File: config.mk
export PLATFORM = asap7
export DESIGN_NAME = lifo_drain
export DESIGN_NICKNAME = d
export VERILOG_FILES = /design/src/rtl/lifo_drain.sv
export SDC_FILE = /design/constraint.sdc
export NUM_CORES = 1
export LEC_CHECK = 0
export BUFFER_PORTS_ARGS = -buffer_cell BUFx2_ASAP7_75t_R
export CAP_MARGIN = 20
export CELL_PAD_IN_SITES_DETAIL_PLACEMENT = 0
export CELL_PAD_IN_SITES_GLOBAL_PLACEMENT = 1
export CORE_UTILIZATION = 41
export CORNER = TC
export CTS_CLUSTER_DIAMETER = 10
export DETAILED_ROUTE_END_ITERATION = 12
export GPL_ROUTABILITY_DRIVEN = 0
export PLACE_DENSITY_LB_ADDON = 0.2
export SYNTH_ARGS = -nofsm -noshare
export SYNTH_HDL_FRONTEND = slang
export SYNTH_SLANG_ARGS = --single-unit
File: constraint.sdc
# times in ps, capacitances in fF
create_clock -name c -period 305 [get_ports c]
set_clock_uncertainty 20 [all_clocks]
set_input_delay 15.25 -clock c [delete_from_list [all_inputs] [get_ports c]]
set_output_delay 15.25 -clock c [all_outputs]
set_load 5 [all_outputs]
File: src/rtl/lifo_drain.sv
// lifo_drain: pops words from a lifo stack on request and presents each one on a valid/ready stream.
// Stops after num words (0 = until empty) and pulses done when finished.
module lifo_drain #(
  parameter int W     = 8,
  parameter int CNT_W = 4
) (
  input  logic             c,
  input  logic             r,
  input  logic             start,
  input  logic [CNT_W-1:0] num,
  input  logic             empty,
  input  logic [W-1:0]     lifo_o,
  output logic             rd,
  output logic [W-1:0]     dout,
  output logic             dvalid,
  input  logic             dready,
  output logic             busy,
  output logic             done,
  output logic [CNT_W-1:0] popped
);
  localparam logic [2:0] IDLE  = 3'd0;
  localparam logic [2:0] CHECK = 3'd1;
  localparam logic [2:0] POP   = 3'd2;
  localparam logic [2:0] LOAD  = 3'd3;
  localparam logic [2:0] OUT   = 3'd4;
  localparam logic [2:0] DONE  = 3'd5;
  logic [2:0]       r_state, w_next;
  logic [CNT_W-1:0] r_req, r_popped;
  logic [W-1:0]     r_dout;
  logic             w_limit;
  assign w_limit = (r_req != '0) && (r_popped == r_req);
  always_comb begin
    w_next = IDLE;
    case (r_state)
      IDLE:    w_next = start ? CHECK : IDLE;
      CHECK:   w_next = (empty || w_limit) ? DONE : POP;
      POP:     w_next = LOAD;
      LOAD:    w_next = OUT;
      OUT:     w_next = dready ? CHECK : OUT;
      default: w_next = IDLE;
    endcase
  end
  always_ff @(posedge c or negedge r) begin
    if (!r) begin
      r_state  <= IDLE;
      r_req    <= '0;
      r_popped <= '0;
      r_dout   <= '0;
    end else begin
      r_state <= w_next;
      if (r_state == IDLE && start) begin
        r_req    <= num;
        r_popped <= '0;
      end
      if (r_state == LOAD) r_dout <= lifo_o;
      if (r_state == OUT && dready) r_popped <= r_popped + 1'b1;
    end
  end
  // Handshake outputs come straight from the state register so nothing downstream sees an input-to-output path.
  assign rd     = (r_state == POP);
  assign dvalid = (r_state == OUT);
  assign done   = (r_state == DONE);
  assign busy   = (r_state != IDLE);
  assign dout   = r_dout;
  assign popped = r_popped;
endmodule

==> results of run 1 <==
[Yosys cell counts (all sizes together)]
cell type and number:
AND2 7, AND3 7, AND4 2, AND5 1, AO21 15, AO32 2, BUF 3, DFFASRHQN 19
INV 19, NAND2 4, NAND3 1, NOR2 5, OA21 5, OA33 1, OAI21 1, OR2 4
OR3 5, OR4 2, TIEHI 1, XNOR2 4
[power groups by stage]
stage | logic [W] | clock network (W) | registers, W
after floorplan | 0.000201 | 0 | 0.000130
after global placement | 0.000222 | 0 | 0.000142
after detailed placement | 0.000224 | 0 | 0.000142
after CTS | 0.000241 | 0.0000368 | 0.000140
after global routing | 0.000251 | 0.0000381 | 0.000142
final | 0.000240 | 0.0000350 | 0.000140
[cells in the final DEF, fill, tap and decap left out, drive strengths merged]
cell type	instances
OR2	4
DFFASRHQN	19
AO21	15
NAND2	4
INV	19
TIEHI	19
AND4	2
NAND3	1
AND2	7
AND3	7
OR3	5
OA33	1
XNOR2	4
BUF	71
AO32	2
OAI21	1
NOR2	5
OR4	2
OA21	5
AND5	1
[per-stage QoR]
step	instance area, µm²	hold WS [ps]	worst slack (ps)	total power, W
2_1_floorplan	16.0	-25.9	76.7	0.000330
3_3_place_gp	19.2	10.1	50.7	0.000364
3_5_place_dp	19.2	10.8	50.8	0.000366
4_1_cts	22.0	1.44	34.4	0.000417
5_1_grt	22.0	2.17	25.2	0.000432
6_report	22.0	1.92	34.8	0.000415
[worst min path at each step]
stage | from | to | slack (ps) | depth (start not counted)
after floorplan | r | dout[0] | -26 | 0
after global placement | r | dout[1] | 10 | 1
after detailed placement | r | dout[1] | 11 | 1
after CTS | r | dout[0] | 1 | 4
after global routing | r | dout[6] | 2 | 4
final | r | dout[0] | 2 | 4
[worst min-delay path, delay by kind of cell]
kind	cells	cell delay, ps
buffers and inverters	4	90
[logic make-up (layout without fill, tap and decap cells)]
group,Yosys count,in the layout
buffers and inverters,22,90
xor gates and xnor gates,4,4
other,1,19
DFF,19,19
and+or+nand+nor,38,38
AOI/OAI and AO/OA,24,24
[sequential cells by signal, summed over array words and instances, names as in the netlist]
register,cells
dout,8
popped,4
r_req,4
r_state,3
[routing by layer]
| metal | share of wire (%) | vias to the layer above | track usage [%] | wire [µm] |
|---|---|---|---|---|
| M7 | 0 | - | 0 | 0 |
| M6 | 0 | 0 | 0 | 0 |
| M5 | 5.0 | 0 | 2.38 | 16 |
| M4 | 10 | 17 | 2.27 | 32 |
| M3 | 47 | 80 | 12.2 | 151 |
| M2 | 37 | 692 | 13.6 | 118 |
| M1 | - | 508 | - | - |
[final cells by class]
cell class	count	area (µm²)
Clock buffer	4	0.292
Sequential cell	19	7.20
Inverter	19	0.904
Fill cell	217	13.9
Multi-Input combinational cell	66	6.58
Tap cell	44	1.28
Timing Repair Buffer	67	4.90
Tie cell	19	0.831
==> impl_metrics.py, run 1 <==
metrics = {
    "run_status": {
        "status": "finished, final reports clean",
    },
    "power": {
        "combPwrFrac_pct": 57.8,
        "p_sw_w": 0.000178,
        "p_int_w": 0.000237,
        "power_density_nw_per_um2": 18900,
        "pwr-share-clk_pct": 8.4,
        "ir_drop_uv": 4700,
        "sw_frac_of_total_pct": 42.8,
        "seq_power_share_pct": 33.8,
        "cellLeakagePower_nw": 15.5,
    },
    "global_routing": {
        "grt_overflow": 0,
        "grt_use_total_pct": 6.22,
        "grt_max_degree": 20,
        "grt_pass1_vias": 1186,
        "grt_first_pass_wirelength_um": 529,
    },
    "final_layout": {
        "antennaDiodeCount": 0,
        "nets": 212,
        "drive_gt1_share_pct": 50.0,
        "final_core_util_pct": 61.2,
        "area_delta_synth_final_pct": 45.0,
        "layout.cells.non_filler": 238,
    },
    "critical_path": {
        "crit_cells": 3,
        "r2r_start": "r_state[0]",
        "crit_end": "dvalid",
        "reg2reg_depth": 4,
        "worst-path-buf-inv": 2,
        "ff2ff_setup_slack_ps": 45,
        "max_stage_delay_ps": 100,
        "crit_type": "flop to output port",
        "r2r-end": "dout[3]",
        "crit_arrival_ps": 235,
        "crit_slowest_cell": "DFFASRHQNx1",
        "critical_path.max_fanout": 8,
        "setup.worst_path.start_class": "flop",
        "cp-end-kind": "output port",
        "required_ps": 270,
        "path_delay_family": "flip-flops",
        "crit_path_start": "r_state[2]",
        "crit_chain": "INVx4 > AND3x1 > BUFx2",
    },
    "synthesis": {
        "synth.area.top_cells": "DFFASRHQNx1 (48%), AO21x1 (8.7%), INVx1 (4.6%), XNOR2x2 (4.2%), AND3x1 (4.0%)",
        "synth_fa_ha_area_share_pct": 0,
        "ys_seq_area_share_pct": 47.5,
        "yosys.area_share.simple_pct": 23.8,
        "synth_compound_area_share_pct": 15.3,
        "synth_comb_area_leader": "simple AND/OR/NAND/NOR gates",
        "synth_xor_area_share_pct": 4.23,
        "ys_ff_latch": 19,
        "synth_cell_types": 25,
        "synth.top_cell.area_share_pct": 47.5,
        "synthCells": 108,
        "yosysWarnings": 1,
        "synth.avg_cell_area_um2": 0.140,
        "synth_area_um2": 15.2,
        "yosys.area.top_type": "DFFASRHQNx1",
    },
    "routing": {
        "vias": 1297,
        "vias_per_cell": 5.45,
        "ant_nets": 0,
        "wire_per_inst_um": 1.34,
        "drt-total-wl_um": 319,
        "dr.first_iter.drc_count": 27,
        "drc": 0,
        "dr.pass1.iters": 2,
    },
    "cts": {
        "cts.sinks": 19,
        "tritoncts": "built",
        "path_clk_slew_ps": 32,
        "cts.path.max_buffers": 2,
        "cts_setup_buffers": 0,
        "htree_levels": 1,
        "numCtsBuffers": 3,
        "clk_latency_ps": 45,
        "cts-root-buf": "BUFx2",
        "holdBufCountCts": 34,
        "cts_resized": 0,
    },
    "sta": {
        "maxSlewViolCount": 0,
        "finalSetupViolCount": 0,
        "slew_headroom_pct": 69.8,
        "worst_pin_slew_ps": 96.7,
        "fmax_mhz": 3700,
        "finalSetupTns_ps": 0,
        "period_minus_slack_ps": 270,
        "rsz0062_at_grt": "no",
        "hold_viol": 0,
        "period_share_pct": 88.6,
    },
    "placed_design": {
        "io_buffer_count": 32,
        "dpl.hpwl_um": 231,
        "placed_cells_incl_taps": 200,
    },
    "floorplan": {
        "die_height_um": 8.08,
        "ios": 33,
        "placementRows": 22,
        "initial_core_util_pct": 42.2,
        "die_x_um": 8.08,
        "coreArea_um2": 35.9,
        "dieArea_um2": 65.3,
    },
    "worst_hold_path": {
        "min_path_type": "primary input to async pin",
    },
    "job": {
        "cap_violations": 0,
    },
}
Power figures use the tool's default switching activity.
==> run 2: changes to the inputs <==
--- a/config.mk
+++ b/config.mk
@@ -11,7 +11,9 @@
 export CELL_PAD_IN_SITES_GLOBAL_PLACEMENT = 1
 export CORE_UTILIZATION = 41
 export CORNER = TC
+export CTS_BUF_LIST = BUFx16f_ASAP7_75t_R
 export CTS_CLUSTER_DIAMETER = 10
+export CTS_CLUSTER_SIZE = 20
 export DETAILED_ROUTE_END_ITERATION = 12
 export GPL_ROUTABILITY_DRIVEN = 0
 export PLACE_DENSITY_LB_ADDON = 0.2
==> run 2 against run 1 <==
  * Non-clock buffer count shrank 15
  * Register-to-register slack gained 5 ps
  * Cell area shrank 1.7%
  * Total power grew 12%
  * Count of clock-buffer cells in the layout shrank 1
  * Utilization shrank 1.1 points
  * Critical path depth is the same
  * First-iteration DRC count grew 7.4%
  * Largest power group unchanged
  * Highest routed layer unchanged
==> impl_metrics.py, run 2 (synthesis results as in run 1) <==
metrics = {
    "final_layout": {
        "largest_reg_flops": 8,
        "layout_commonest_cell": "BUFx2",
        "drive_gt1_share_pct": 45.3,
        "layout.cells.non_filler": 223,
        "nets": 197,
        "antennaDiodeCount": 0,
        "layout_common_cells": "BUFx2 (51), DFFASRHQNx1 (19), TIEHIx1 (19)",
        "area_delta_synth_final_pct": 42.5,
    },
    "routing": {
        "wl_m2_um": 116,
        "dr.pass1.iters": 2,
        "dr.first_iter.drc_count": 29,
        "m3WireLength_um": 142,
        "vias_per_cell": 5.41,
        "wl_m4_um": 30,
        "drc": 0,
        "vias": 1206,
        "drt-total-wl_um": 307,
        "ant_nets": 0,
        "wire_per_inst_um": 1.38,
    },
    "sta": {
        "hold_viol": 0,
        "period_share_pct": 83.8,
        "period_minus_slack_ps": 256,
        "rsz0062_at_grt": "no",
        "worst_pin_slew_ps": 98.0,
        "finalSetupViolCount": 0,
        "maxSlewViolCount": 0,
        "fmax_mhz": 3910,
        "slew_headroom_pct": 69.4,
        "holdWs_ps": 1.04,
        "finalSetupTns_ps": 0,
    },
    "floorplan": {
        "die_x_um": 8.08,
        "placementRows": 22,
        "dieArea_um2": 65.3,
        "initial_core_util_pct": 42.2,
        "ios": 33,
        "coreArea_um2": 35.9,
        "die_height_um": 8.08,
    },
    "placed_design": {
        "io_buffer_count": 32,
        "placed_cells_incl_taps": 200,
        "dpl.hpwl_um": 231,
    },
    "power": {
        "cellLeakagePower_nw": 15.7,
        "ir_drop_uv": 5780,
        "power_density_nw_per_um2": 21600,
    },
    "global_routing": {
        "grt_first_pass_wirelength_um": 508,
        "grt_max_degree": 20,
        "grt_use_total_pct": 6.15,
        "grt_overflow": 0,
        "grt_pass1_vias": 1111,
    },
    "cts": {
        "tritoncts": "built",
        "cts_resized": 0,
        "numCtsBuffers": 3,
        "holdBufCountCts": 19,
        "cts-root-buf": "BUFx16f",
        "cts_setup_buffers": 0,
        "htree_levels": 1,
        "path_clk_slew_ps": 10,
        "cts.sinks": 19,
        "clk_latency_ps": 36,
        "cts.path.max_buffers": 2,
    },
    "critical_path": {
        "required_ps": 270,
        "crit_arrival_ps": 220,
        "crit_type": "flop to output port",
        "cp-end-kind": "output port",
        "critical_path.max_fanout": 8,
        "setup.worst_path.start_class": "flop",
    },
    "job": {
        "cap_violations": 0,
    },
    "run_status": {
        "status": "finished, final reports clean",
    },
    "worst_hold_path": {
        "min_path_type": "primary input to async pin",
    },
}
run 2: metal layers:
layer / global-route usage [%] / vias to the layer above / part of all wire (%)
M7: 0 / - / 0
M6: 0 / 0 / 0
M5: 2.91 / 0 / 5.5
M4: 2.33 / 18 / 9.8
M3: 11.5 / 81 / 46
M2: 13.5 / 629 / 38
M1: - / 478 / -
run 2: power breakdown:
part / internal, W / switching (W)
registers: 0.000112 / 0.0000299
clock network: 0.0000686 / 0.0000281
logic: 0.000104 / 0.000123
total: 0.000285 / 0.000181
run 2: path summary, 6_finish.rpt:
check | slack [ps] | cells past startpoint | start | endpoint
max in group asynchronous | 243 | 3 | r | popped[2]
min | 1 | 3 | r | dout[1]
min reg2reg | 50 | 2 | dout[5] | dout[5]
max reg2reg | 50 | 4 | r_state[0] | dout[1]
min in group c | 4 | 4 | empty | r_state[0]
max | 49 | 3 | r_state[2] | dvalid
run 2: critical path: stages (launching register included):
cell and delay (ps):
DFFASRHQNx1 93, INVx4 26, AND3x1 33, BUFx2 30
run 2: stage by stage:
| stage | instance area (µm²) | power, W | utilization (%) | setup WS, ps |
|---|---|---|---|---|
| detailed placement | 19.2 | 0.000366 | 53.5 | 50.8 |
| floorplan | 16.0 | 0.000330 | - | 76.7 |
| finish | 21.6 | 0.000466 | 60.1 | 49.3 |
| CTS | 21.6 | 0.000469 | 60.1 | 50.5 |
| global route | 21.6 | 0.000482 | 60.1 | 42.3 |
| global placement | 19.2 | 0.000364 | 53.5 | 50.7 |
run 2: area by class of cell:
type                       count  area [µm²]
clock buffer                   3       0.962
clock inverter                 1      0.0437
fill                         206        14.3
inverter                      19       0.904
multi-input combinational     66        6.58
sequential                    19        7.20
tap                           44        1.28
tie                           19       0.831
timing repair buffer          52        3.81
